===== config.mk =====
export PLATFORM = ihp-sg13g2
export DESIGN_NAME = mmio_uart_tx
export DESIGN_NICKNAME = d
export VERILOG_FILES = /design/src/rtl/mmio_uart_tx.sv
export SDC_FILE = /design/constraint.sdc
export NUM_CORES = 1
export LEC_CHECK = 0
export BUFFER_PORTS_ARGS = -buffer_cell sg13g2_buf_2
export CAP_MARGIN = 20
export CORE_ASPECT_RATIO = 1.4
export CORE_MARGIN = 24
export CORE_UTILIZATION = 59
export DETAILED_ROUTE_END_ITERATION = 6
export PLACE_DENSITY = 0.82
export SLEW_MARGIN = 20
export SYNTH_ARGS = -nofsm -noshare
export SYNTH_HDL_FRONTEND = slang
export SYNTH_SLANG_ARGS = --single-unit
export TNS_END_PERCENT = 100

===== constraint.sdc =====
create_clock -name clk -period 1.71 [get_ports clk]
set_input_delay 0.171 -clock clk [delete_from_list [all_inputs] [get_ports clk]]
set_output_delay 0.171 -clock clk [all_outputs]
set_load 0.05 [all_outputs]

===== src/rtl/mmio_uart_tx.sv =====
// -----------------------------------------------------------------------------
// mmio_uart_tx
//   Memory-mapped 8N1 UART transmitter on the CPU data port. A 16-byte window
//   at BASE_ADDR holds four word registers selected by addr_i[3:2]:
//     0 TXDATA   : write pushes wdata_i[7:0] into the TX FIFO, reads 0
//     1 STATUS   : {level[15:8], irq_en[4], ovf[3], empty[2], full[1], busy[0]}
//                  writes: bit3=1 clears OVF, bit4 sets IRQ_EN
//     2 BAUD_DIV : clocks per bit (16 bits, a write of 0 stores 1)
//     3 reserved : reads 0, writes ignored
//
// Ports
//   clk, rst_n  : clock, asynchronous active-low reset
//   addr_i      : CPU data address
//   wdata_i     : CPU write data
//   wr_i        : write qualifier, meaningful only with strobe_i
//   strobe_i    : one-cycle data access strobe
//   rdata_o     : registered read data, updated by read hits only
//   hit_o       : high for the cycle after a strobe that hit the window
//   tx_o        : registered serial output, idles high
//   irq_o       : high while FIFO level <= FIFO_DEPTH/2 and IRQ_EN is set
// -----------------------------------------------------------------------------
module mmio_uart_tx #(
   parameter logic [31:0] BASE_ADDR    = 32'h1000_0000,
   parameter int unsigned FIFO_DEPTH   = 8,
   parameter logic [15:0] CLKS_PER_BIT = 16'd868
) (
   input  logic        clk,
   input  logic        rst_n,
   input  logic [31:0] addr_i,
   input  logic [31:0] wdata_i,
   input  logic        wr_i,
   input  logic        strobe_i,
   output logic [31:0] rdata_o,
   output logic        hit_o,
   output logic        tx_o,
   output logic        irq_o
);

   localparam int unsigned AW       = $clog2(FIFO_DEPTH);
   localparam logic [1:0]  REG_TX   = 2'd0;
   localparam logic [1:0]  REG_STAT = 2'd1;
   localparam logic [1:0]  REG_BAUD = 2'd2;
   localparam logic [8:0]  HALF     = 9'(FIFO_DEPTH / 2);

   typedef enum logic [1:0] {
      S_IDLE,
      S_START,
      S_DATA,
      S_STOP
   } state_t;

   // ---------------------------------------------------------------- decode
   logic       hit;
   logic       wr_hit;
   logic       rd_hit;
   logic [1:0] sel;
   logic       push_req;
   logic       unused_bits;

   assign hit      = strobe_i && (addr_i[31:4] == BASE_ADDR[31:4]);
   assign sel      = addr_i[3:2];
   assign wr_hit   = hit && wr_i;
   assign rd_hit   = hit && !wr_i;
   assign push_req = wr_hit && (sel == REG_TX);

   assign unused_bits = ^{addr_i[1:0], wdata_i[31:16]};

   // ------------------------------------------------------------ registers
   logic [31:0] rdata_q;
   logic        hit_q;
   logic [15:0] baud_div_q;
   logic        irq_en_q;
   logic        ovf_q;

   // ----------------------------------------------------------------- FIFO
   // One extra pointer bit distinguishes full from empty when the
   // index bits match.
   logic [7:0]  mem_q [FIFO_DEPTH];
   logic [AW:0] wr_ptr_q;
   logic [AW:0] rd_ptr_q;
   logic [AW:0] level;
   logic [8:0]  level9;
   logic        fifo_empty;
   logic        fifo_full;
   logic        push_ok;
   logic        pop;
   logic [7:0]  fifo_rdata;

   assign fifo_empty = (wr_ptr_q == rd_ptr_q);
   assign fifo_full  = (wr_ptr_q[AW] != rd_ptr_q[AW]) &&
                       (wr_ptr_q[AW-1:0] == rd_ptr_q[AW-1:0]);
   assign level      = wr_ptr_q - rd_ptr_q;
   assign level9     = 9'(level);
   assign fifo_rdata = mem_q[rd_ptr_q[AW-1:0]];
   // A full FIFO still takes a byte when the transmitter frees a slot
   // on the same edge.
   assign push_ok    = push_req && (!fifo_full || pop);

   // ---------------------------------------------------------- transmitter
   state_t      state_q,    state_d;
   logic [7:0]  shift_q,    shift_d;
   logic [15:0] bit_div_q,  bit_div_d;
   logic [15:0] baud_cnt_q, baud_cnt_d;
   logic [2:0]  bit_idx_q,  bit_idx_d;
   logic        tx_q,       tx_d;
   logic        busy;

   // ----------------------------------------------------- read data mux
   logic [31:0] status_word;
   logic [31:0] rd_mux;

   assign status_word = {16'h0000, level9[7:0], 3'b000,
                         irq_en_q, ovf_q, fifo_empty, fifo_full, busy};

   always_comb begin
      rd_mux = '0;
      case (sel)
         REG_STAT: rd_mux = status_word;
         REG_BAUD: rd_mux = {16'h0000, baud_div_q};
         default:  rd_mux = '0;
      endcase
   end

   // ------------------------------------------------- CSR / bus sequential
   always_ff @(posedge clk or negedge rst_n) begin
      if (!rst_n) begin
         rdata_q    <= '0;
         hit_q      <= 1'b0;
         baud_div_q <= CLKS_PER_BIT;
         irq_en_q   <= 1'b0;
         ovf_q      <= 1'b0;
         wr_ptr_q   <= '0;
         rd_ptr_q   <= '0;
      end else begin
         hit_q <= hit;
         if (rd_hit) begin
            rdata_q <= rd_mux;
         end
         if (wr_hit && (sel == REG_BAUD)) begin
            baud_div_q <= (wdata_i[15:0] == 16'h0000) ? 16'd1 : wdata_i[15:0];
         end
         if (wr_hit && (sel == REG_STAT)) begin
            irq_en_q <= wdata_i[4];
         end
         // A dropped byte outranks a simultaneous W1C.
         if (push_req && !push_ok) begin
            ovf_q <= 1'b1;
         end else if (wr_hit && (sel == REG_STAT) && wdata_i[3]) begin
            ovf_q <= 1'b0;
         end
         if (push_ok) begin
            wr_ptr_q <= wr_ptr_q + {{AW{1'b0}}, 1'b1};
         end
         if (pop) begin
            rd_ptr_q <= rd_ptr_q + {{AW{1'b0}}, 1'b1};
         end
      end
   end

   // FIFO storage needs no reset: pointers define what is valid.
   always_ff @(posedge clk) begin
      if (push_ok) begin
         mem_q[wr_ptr_q[AW-1:0]] <= wdata_i[7:0];
      end
   end

   // --------------------------------------------------- FSM state register
   always_ff @(posedge clk or negedge rst_n) begin
      if (!rst_n) begin
         state_q    <= S_IDLE;
         shift_q    <= '0;
         bit_div_q  <= '0;
         baud_cnt_q <= '0;
         bit_idx_q  <= '0;
         tx_q       <= 1'b1;
      end else begin
         state_q    <= state_d;
         shift_q    <= shift_d;
         bit_div_q  <= bit_div_d;
         baud_cnt_q <= baud_cnt_d;
         bit_idx_q  <= bit_idx_d;
         tx_q       <= tx_d;
      end
   end

   // ------------------------------------------------------- FSM next state
   always_comb begin
      state_d    = state_q;
      shift_d    = shift_q;
      bit_div_d  = bit_div_q;
      baud_cnt_d = baud_cnt_q;
      bit_idx_d  = bit_idx_q;
      case (state_q)
         S_IDLE: begin
            if (!fifo_empty) begin
               state_d    = S_START;
               shift_d    = fifo_rdata;
               bit_div_d  = baud_div_q;
               baud_cnt_d = baud_div_q - 16'd1;
            end
         end
         S_START: begin
            if (baud_cnt_q == 16'd0) begin
               state_d    = S_DATA;
               bit_idx_d  = 3'd0;
               baud_cnt_d = bit_div_q - 16'd1;
            end else begin
               baud_cnt_d = baud_cnt_q - 16'd1;
            end
         end
         S_DATA: begin
            if (baud_cnt_q == 16'd0) begin
               baud_cnt_d = bit_div_q - 16'd1;
               if (bit_idx_q == 3'd7) begin
                  state_d = S_STOP;
               end else begin
                  shift_d   = {1'b0, shift_q[7:1]};
                  bit_idx_d = bit_idx_q + 3'd1;
               end
            end else begin
               baud_cnt_d = baud_cnt_q - 16'd1;
            end
         end
         S_STOP: begin
            if (baud_cnt_q == 16'd0) begin
               if (!fifo_empty) begin
                  // Back-to-back frame: reload straight into START.
                  state_d    = S_START;
                  shift_d    = fifo_rdata;
                  bit_div_d  = baud_div_q;
                  baud_cnt_d = baud_div_q - 16'd1;
               end else begin
                  state_d = S_IDLE;
               end
            end else begin
               baud_cnt_d = baud_cnt_q - 16'd1;
            end
         end
         default: state_d = S_IDLE;
      endcase
   end

   // ----------------------------------------------------------- FSM outputs
   // tx is derived from the next state so the line moves on the same edge
   // as the state change, keeping the output registered without a lag.
   always_comb begin
      pop  = (state_d == S_START) && ((state_q == S_IDLE) || (state_q == S_STOP));
      busy = (state_q != S_IDLE);
      case (state_d)
         S_START: tx_d = 1'b0;
         S_DATA:  tx_d = shift_d[0];
         default: tx_d = 1'b1;
      endcase
   end

   // ---------------------------------------------------------------- outputs
   assign rdata_o = rdata_q;
   assign hit_o   = hit_q;
   assign tx_o    = tx_q;
   assign irq_o   = irq_en_q && (level9 <= HALF);

endmodule

==> summary.md, run 1 <==
| Metric | Value |
|---|---|
| Number of global-route vias before repair | `7027` |
| RSZ-0062 raised after global routing | `true` |
| TritonCTS clock tree | `done` |
| Most common cell after layout, fill and taps aside | `dfrbpq_1` |
| Family with the most delay on the worst path | `simple AND/OR/NAND/NOR gates` |
| Via count | `7142` |
| H-tree levels | `5` |
| Critical Path Source | `baud_cnt_q[9]` |
| Remaining global-route overflow | `0` |
| Routed length on Metal2 | `17800 microns` |
| Layout Nets | `1152` |
| Yosys Warn Count | `1` |
| Slew headroom | `84.0%` |
| Global-route wire length before repair | `49500 microns` |
| DR WL Metal3 | `12100 microns` |
| Critical Path AT | `1.95 ns` |
| Routability congestion estimate | `0.580` |
| Share of cells above drive strength 1 | `15.2%` |
| Pwr dens | `517 nW/um^2` |
| Critical path peak fanout | `8` |
| CP Class | `reg -> reg` |
| CTS Buffer Depth | `3` |
| Worst Max-Slew Pin Slew | `0.402 ns` |
| Cells after Synth | `855` |
| Hold Startpoint | `wdata_i[13]` |
| Status | `finished, violations left` |
| Fmax | `0.586 GHz` |
| Synthesized area | `15400 sq um` |
| CP endpoint kind | `register` |
| Tap Count | `0` |
| Routed wire length on Metal4 | `2130 microns` |
| Dpl hpwl | `24100 microns` |
| Reg area | `7500 sq um` |
| Chip height | `239 microns` |
| Peak VDD IR | `0.00903 V` |
| Footprint of the multi-input gates | `6820 sq um` |
| Worst hold slack | `0.0227 ns` |
| Ranking of synthesized cells by area | `dfrbpq_1 49%, mux2_1 10%, o21ai_1 5.5%` |
| Post-synthesis sequential element count | `153` |
| Cell chain of the critical path | `nor3_1, nand3_1, o21ai_1, buf_2, o21ai_1, buf_4, nor3_2, buf_8, mux2_1` |
| Sequential-to-total area share from yosys stat | `48.7%` |
| Initial antenna violation count | `0` |
| Layout Area Growth over Synthesis | `19.8%` |
| Maxcap violations | `0` |
| First-pass DRT Iterations | `4` |
| Minimum clock period | `1.71 ns` |
| Period Utilization, post-route | `99.7%` |
| DP Worst Slack | `0.0593 ns` |
| Max-fanout violation count | `1` |
| Leak | `574 nW` |
| Synth top area share | `48.7%` |
| Pin count of the biggest net entering global routing | `17` |
| Most frequent cells in the layout | `152 x dfrbpq_1, 94 x o21ai_1, 92 x buf_1` |
| Syn Area/Cell | `18.0 sq um` |
| Worst EP required | `1.96 ns` |
| DRC viols | `0` |
| Initial Utilization | `60.9%` |
| Critical Path Slowest Stage Cell | `o21ai_1` |
| Post-DRT Antenna Nets | `0` |
| Worst hold path class | `in -> reg` |
| Most common cell on crit path | `o21ai_1` |
| Core footprint | `25200 sq um` |
| Number of buffers and inverters on the critical path | `3` |
| Largest area contributor in the netlist | `dfrbpq_1` |
| # setup viols final | `0` |
| Rows | `49` |
| Die Footprint | `44100 sq um` |
| # diodes | `0` |
| Startpoint Class | `register` |
| Port bufs | `68` |
| Root buffer cell | `buf_8` |
| Clk_skew | `0.0170 ns` |
| Failing checks | `fanout limit` |
| DR vias/cell | `6.56` |
| Max Slew Vio Count | `0` |
| Sink Count | `153` |
| Clock-pin slew on the worst setup and hold paths | `0.03 ns` |
| Slowest stage delay, CP | `0.22 ns` |
| Ports | `103` |
| Library cells used by synthesis | `37` |
| Final WL | `32000 microns` |
| DR WL/cell | `29.4 microns` |
| Die W | `184 microns` |
| Endpoints failing hold | `0` |
| # fillers | `1011` |
| Worst-skew pair later-pin latency | `0.37 ns` |
| Iter 0 DRT Violations | `544` |
| Power after layout | `0.00953 W` |
| Reg2reg start | `baud_cnt_q[9]` |
| CTS Buf Count | `49` |
| Total track usage | `9.82%` |
| Setup WS post-layout | `0.00455 ns` |
[state kept, by name (all words and copies together), names as in the netlist]
signal and flops:
baud_cnt_q 16, wr_ptr_q 4, irq_en_q 1, state_q 2, shift_q 8, tx_o 1
bit_div_q 16, baud_div_q 16, ovf_q 1, bit_idx_q 3, rd_ptr_q 4, mem_q 64
rdata_o 16, hit_o 1
[stage by stage]
step	cells	util (%)	setup TNS [ns]	instance area (sq um)
floorplan	933	-	0	16000
global placement	1018	65.9	0	16600
detailed placement	1018	65.9	0	16600
CTS	1082	72.6	0	18300
global route	1089	73.0	-1.84	18400
finish	1089	73.0	0	18400
[cell type report]
| type | count | area share [%] |
|---|---|---|
| Clock inverter | 7 | 0.207 |
| Inverter | 26 | 0.778 |
| Multi-Input combinational cell | 575 | 37.0 |
| Tie cell | 80 | 3.15 |
| Timing Repair Buffer | 199 | 10.0 |
| Sequential cell | 153 | 40.7 |
| Clock buffer | 49 | 8.16 |
[path summary, 6_finish.rpt]
path	endpoint	slack, ns	cells after the start
worst min-delay path	baud_div_q[13]	0.02	2
worst max register to register	mem_q[1][2]	0.005	9
worst min register to register	rdata_o[9]	0.28	2
max in group asynchronous	shift_q[7]	1.09	3
min in group asynchronous	hit_o	0.07	1
worst max-delay path	mem_q[1][2]	0.005	9
[layer usage]
| metal | vias up | global-route usage (%) | part of all wire, % |
|---|---|---|---|
| Metal1 | 3508 | - | - |
| Metal2 | 3306 | 27.3 | 56 |
| Metal3 | 326 | 13.2 | 38 |
| Metal4 | 2 | 0.240 | 6.7 |
| Metal5 | - | 0 | 0.053 |
[cells in the mapped netlist, drive strengths merged]
cell type,number
a21o,5
a21oi,41
a221oi,6
a22oi,24
and2,5
and3,4
and4,3
buf,99
dfrbpq,153
inv,26
mux2,85
mux4,16
nand2,70
nand2b,20
nand3,19
nand3b,5
nand4,11
nor2,43
nor2b,14
nor3,33
nor4,20
o21ai,94
or2,6
or3,1
or4,5
tiehi,1
tielo,1
xnor2,29
xor2,16
[cells by family (layout without fill, tap and decap cells)]
family | after synthesis | count (layout) | synth area share [%]
compound gates | 170 | 170 | 10.6
xor+xnor | 45 | 45 | 4.25
buf+inv | 125 | 281 | 7.06
flops | 153 | 153 | 48.7
mux | 101 | 101 | 14.0
other cells | 2 | 80 | 0.0943
simple gates | 259 | 259 | 15.3
[where the power goes]
| part | switching [W] | internal [W] | total (W) |
|---|---|---|---|
| Sequential | 0.0000119 | 0.00487 | 0.00489 |
| Clock | 0.00123 | 0.00278 | 0.00401 |
| Combinational | 0.000399 | 0.000230 | 0.000629 |
| Total | 0.00164 | 0.00789 | 0.00952 |
[what timing repair did]
| item | in CTS | in global routing |
|---|---|---|
| pin swaps | 0 | 6 |
| endpoints found under the setup margin | 1 | 69 |
| endpoints found under the hold margin | 8 | 3 |
| setup buffers | 0 | 5 |
| hold buffers | 8 | 2 |
| gates resized for setup | 2 | 10 |
Power figures use the tool's default switching activity.
==> run 2, diff against run 1 <==
==> constraint.sdc (replaced) <==
create_clock -name clk -period 1.71 [get_ports clk]
set_input_delay 0.342 -clock clk [delete_from_list [all_inputs] [get_ports clk]]
set_output_delay 0.342 -clock clk [all_outputs]
set_load 0.05 [all_outputs]
==> run 2 against run 1 <==
  * The run ends with fanout limit, setup timing unresolved
  * Final cell count hardly changed
  * Clock power about the same
  * Fmax shrank 0.74%
  * Die area stayed put
  * First-iteration DRC count up 17%
  * Hold slack gained 0.12 ns
  * Sequential power about the same
  * Global-route usage grew 0.24 points
  * Final area shrank 0.32%
  * Critical path depth shrank 2
  * Critical path type is now reg -> out
  * Critical endpoint is now irq_o
  * Largest power group unchanged
==> summary.md, run 2 (synthesis results as in run 1) <==
| Metric | Value |
|---|---|
| Failing checks | `fanout limit, setup timing` |
| Total track usage | `10.1%` |
| Critical Path Source | `rd_ptr_q[1]` |
| Number of global-route vias before repair | `7035` |
| # fillers | `1009` |
| Maxcap violations | `0` |
| CP endpoint kind | `output port` |
| # diodes | `0` |
| # setup viols final | `1` |
| Die Footprint | `44100 sq um` |
| Worst hold slack | `0.145 ns` |
| Final WL | `33300 microns` |
| Pwr dens | `519 nW/um^2` |
| Setup WS post-layout | `-0.00822 ns` |
| Pin count of the biggest net entering global routing | `17` |
| Clk_skew | `0.0118 ns` |
| Slew headroom | `80.5%` |
| Core footprint | `25200 sq um` |
| RSZ-0062 raised after global routing | `true` |
| Port bufs | `68` |
| Routability congestion estimate | `0.579` |
| Worst EP required | `1.37 ns` |
| Chip height | `239 microns` |
| TritonCTS clock tree | `done` |
| Clock-pin slew on the worst setup and hold paths | `0.03 ns` |
| DR vias/cell | `6.60` |
| DR WL Metal3 | `12400 microns` |
| Layout Nets | `1153` |
| Final core occ | `72.8%` |
| Worst Max-Slew Pin Slew | `0.488 ns` |
| Most common cell after layout, fill and taps aside | `dfrbpq_1` |
| Most frequent cells in the layout | `147 x dfrbpq_1, 101 x buf_1, 94 x o21ai_1` |
| Routed length on Metal2 | `18300 microns` |
| CTS Buffer Depth | `3` |
| Tap Count | `0` |
| Ports | `103` |
| CP Class | `reg -> out` |
| Iter 0 DRT Violations | `639` |
| Startpoint Class | `register` |
| Via count | `7194` |
| Endpoints failing hold | `0` |
| First-pass DRT Iterations | `4` |
| Root buffer cell | `buf_8` |
| Fmax | `0.582 GHz` |
| Die W | `184 microns` |
| Initial Utilization | `60.9%` |
| Critical Path AT | `1.38 ns` |
| Hold Startpoint | `addr_i[2]` |
| Status | `finished, violations left` |
| Dpl hpwl | `23500 microns` |
| Worst hold path class | `in -> reg` |
| DRC viols | `0` |
| Reg2reg start | `rd_ptr_q[0]` |
| Global-route wire length before repair | `50100 microns` |
| Peak VDD IR | `0.00608 V` |
| Routed wire length on Metal4 | `2570 microns` |
| Share of cells above drive strength 1 | `15.8%` |
| DR WL/cell | `30.5 microns` |
| Max FFs per register | `64` |
| Worst-skew pair later-pin latency | `0.38 ns` |
| Initial antenna violation count | `0` |
| H-tree levels | `5` |
| Leak | `577 nW` |
| Critical path peak fanout | `4` |
| Rows | `49` |
| Max Slew Vio Count | `0` |
| Sink Count | `153` |
| Hold buffers post-CTS | `0` |
| Layout Area Growth over Synthesis | `19.4%` |
| Max-fanout violation count | `1` |
| CTS Buf Count | `49` |
| Minimum clock period | `1.72 ns` |
| Remaining global-route overflow | `0` |
| Period Utilization, post-route | `100%` |
| Post-DRT Antenna Nets | `0` |
run 2: worst paths after layout:
| kind | end | slack (ns) | cells after the start |
|---|---|---|---|
| setup / recovery | irq_o | -0.008 | 7 |
| setup reg to reg | shift_q[0] | 0.08 | 7 |
| hold / removal | ovf_q | 0.15 | 2 |
| min in group asynchronous | wr_ptr_q[0] | 0.22 | 1 |
| hold reg to reg | rdata_o[1] | 0.28 | 2 |
| max in group asynchronous | baud_div_q[2] | 0.99 | 3 |
run 2: critical path, stage by stage, from the launching register on:
cell      delay, ns
dfrbpq_2       0.20
nor2b_2        0.13
o21ai_1        0.11
or2_1          0.14
o21ai_1        0.11
a22oi_1        0.12
nor2b_2        0.08
buf_8          0.10
run 2: cell type report:
| cell class | count | area [sq um] | area share (%) |
|---|---|---|---|
| tie | 80 | 581 | 3.16 |
| timing repair buffer | 200 | 1780 | 9.71 |
| clock inverter | 7 | 38.1 | 0.207 |
| multi-input combinational | 575 | 6820 | 37.1 |
| inverter | 26 | 143 | 0.780 |
| clock buffer | 49 | 1500 | 8.19 |
| sequential | 153 | 7510 | 40.9 |
run 2: layer usage:
metal	part of all wire [%]	GRT usage (%)	vias up
Metal5	0.0060	0	-
Metal4	7.7	0.720	2
Metal3	37	13.5	370
Metal2	55	27.6	3312
Metal1	-	-	3510
run 2: per-stage QoR:
stage	setup slack, ns	area [sq um]	total power [W]	instances	setup TNS (ns)
floorplan	0.159	16000	0.00533	933	0
global placement	0.0835	16700	0.00550	1021	0
detailed placement	0.000994	16700	0.00551	1021	0
CTS	0.000507	18300	0.00952	1083	0
global route	-0.0999	18400	0.00978	1090	-0.108
finish	-0.00822	18400	0.00954	1090	-0.00822
run 2: repair_timing:
item,4_1_cts,5_1_grt
pin swaps,1,5
endpoints found under the setup margin,1,97
resized for setup,7,11
setup buffers,6,7
hold endpoints to repair,0,0
run 2: power by group:
| group | switching (W) | internal [W] |
|---|---|---|
| Clock | 0.00125 | 0.00278 |
| Sequential | 0.0000111 | 0.00487 |
| Combinational | 0.000396 | 0.000220 |
| Total | 0.00166 | 0.00788 |
==> run 3, diff against run 2 <==
GPL_TIMING_DRIVEN = 0   (was default)
==> run 3 against run 2 <==
  * Critical path type unchanged
  * Highest routed layer unchanged
  * Sequential power about the same
  * Clock power hardly changed
  * Setup slack worse by 0.032 ns
  * Final area rose by 3.6%
  * The run still ends with fanout limit, setup timing unresolved
  * First-iteration DRC count is 12% lower
  * Non-clock buffer count grew 45
  * Critical path depth grew 2
  * Hold slack better by 0.011 ns
==> summary.md, run 3 (synthesis results as in run 1) <==
| Metric | Value |
|---|---|
| Worst-skew pair later-pin latency | `0.37 ns` |
| Startpoint Class | `register` |
| Max Slew Vio Count | `0` |
| Layout Area Growth over Synthesis | `23.7%` |
| DRC viols | `0` |
| Number of global-route vias before repair | `7329` |
| Critical Path AT | `1.41 ns` |
| First-pass DRT Iterations | `4` |
| Die W | `184 microns` |
| Worst hold path class | `in -> reg` |
| Die Footprint | `44100 sq um` |
| Sw Pwr | `0.00174 W` |
| Initial antenna violation count | `0` |
| Rows | `49` |
| Post-Place Cells | `1054` |
| # diodes | `0` |
| Root buffer cell | `buf_8` |
| Reg-to-reg slack, setup | `0.02 ns` |
| Hold buffers post-CTS | `0` |
| Seq pwr share | `50.5%` |
| Post-DRT Antenna Nets | `0` |
| Post-Place Cell Area | `16900 sq um` |
| CP Class | `reg -> out` |
| Minimum clock period | `1.75 ns` |
| Endpoints failing hold | `0` |
| Failing checks | `fanout limit, setup timing` |
| CP endpoint kind | `output port` |
| CTS Buffer Depth | `3` |
| Dpl hpwl | `25800 microns` |
| TritonCTS clock tree | `done` |
| Total track usage | `10.7%` |
| Critical path peak fanout | `8` |
| Iter 0 DRT Violations | `565` |
| Core footprint | `25200 sq um` |
| Global-route wire length before repair | `53200 microns` |
| Fmax | `0.571 GHz` |
| DR vias/cell | `6.67` |
| CTS Buf Count | `49` |
| Ports | `103` |
| # setup viols final | `1` |
| Clock-pin slew on the worst setup and hold paths | `0.03 ns` |
| DR WL/cell | `31.5 microns` |
| Pin count of the biggest net entering global routing | `17` |
| Final Cell Area | `19000 sq um` |
| Initial Utilization | `60.9%` |
| Part of the power in the clock network | `42.0%` |
| Remaining global-route overflow | `0` |
| Worst EP required | `1.37 ns` |
| Share of cells above drive strength 1 | `17.5%` |
| Power after layout | `0.00967 W` |
| Peak VDD IR | `0.00440 V` |
| Clk_skew | `0.00970 ns` |
| Routability congestion estimate | `0.580` |
| Sw Ratio | `18.0%` |
| Max-fanout violation count | `1` |
| Tap Count | `0` |
| Layout Nets | `1198` |
| Chip height | `239 microns` |
| P_int | `0.00793 W` |
| H-tree levels | `5` |
| Via count | `7567` |
| RSZ-0062 raised after global routing | `true` |
| Sink Count | `153` |
| Cell Count, Final, Fillers Out | `1135` |
| Final WL | `35800 microns` |
| Setup WS post-layout | `-0.0403 ns` |
| Comb power frac | `7.5%` |
| Max FFs per register | `64` |
| Status | `finished, violations left` |
| Worst hold slack | `0.156 ns` |
| Most frequent cells in the layout | `151 x dfrbpq_1, 127 x buf_1, 94 x o21ai_1` |
| Period Utilization, post-route | `102%` |
| Leak | `548 nW` |
| Worst Max-Slew Pin Slew | `0.470 ns` |
| Port bufs | `60` |
| Slew headroom | `81.3%` |
| Most common cell after layout, fill and taps aside | `dfrbpq_1` |
| Pwr dens | `508 nW/um^2` |
| Maxcap violations | `0` |
[run 3: cell types whose count changed in the layout (fill, tap and decap cells not counted), sizes merged]
| cell | change |
|---|---|
| buf | +45 |
[run 3: per-layer routing]
metal | vias up | global-route usage (%) | wire, microns
Metal1 | 3606 | - | -
Metal2 | 3548 | 28.2 | 18500
Metal3 | 409 | 14.9 | 14000
Metal4 | 4 | 1.13 | 3270
Metal5 | - | 0 | 29
[run 3: path summary, 6_finish.rpt]
kind | startpoint | to | cells after the start
max in group asynchronous | rst_n | rdata_o[12] | 6
worst max-delay path | rd_ptr_q[2] | irq_o | 9
min in group asynchronous | rst_n | shift_q[5] | 3
worst min register to register | rdata_o[9] | rdata_o[9] | 2
worst min-delay path | wdata_i[8] | baud_div_q[8] | 2
worst max register to register | baud_cnt_q[0] | mem_q[1][2] | 11
[run 3: per-stage QoR]
| step | TNS (ns) | setup slack (ns) | util [%] |
|---|---|---|---|
| 4_1_cts | -0.0422 | -0.0422 | 74.2 |
| 3_5_place_dp | -24.10 | -0.451 | 67.1 |
| 2_1_floorplan | 0 | 0.159 | - |
| 3_3_place_gp | -0.273 | -0.0330 | 65.3 |
| 5_1_grt | -1.71 | -0.143 | 75.4 |
| 6_report | -0.0403 | -0.0403 | 75.4 |
[run 3: critical path, stage by stage, from the launching register on]
cell      delay (ns)
dfrbpq_1        0.19
buf_8           0.08
buf_2           0.11
buf_8           0.10
buf_1           0.10
buf_4           0.14
nor2_1          0.05
a22oi_1         0.11
nor2b_2         0.07
buf_8           0.09
[run 3: power by group through the flow]
stage               clock [W]  sequential, W  combinational, W
detailed placement          0        0.00492          0.000624
CTS                   0.00405        0.00488          0.000643
global route          0.00421        0.00488          0.000780
floorplan                   0        0.00492          0.000406
finish                0.00406        0.00488          0.000729
global placement            0        0.00493          0.000568
[run 3: cell type report]
cell class,count,area (sq um)
sequential,153,7500
multi-input combinational,575,6870
fill,978,6220
clock buffer,49,1500
timing repair buffer,150,1420
buffer,95,974
tie,80,581
inverter,26,145
clock inverter,7,38.1
[run 3: repair_timing]
action,4_1_cts,5_1_grt
endpoints found under the setup margin,107,86
setup buffers,10,19
endpoints found under the hold margin,0,0
gates resized for setup,43,30
pin swaps,6,16
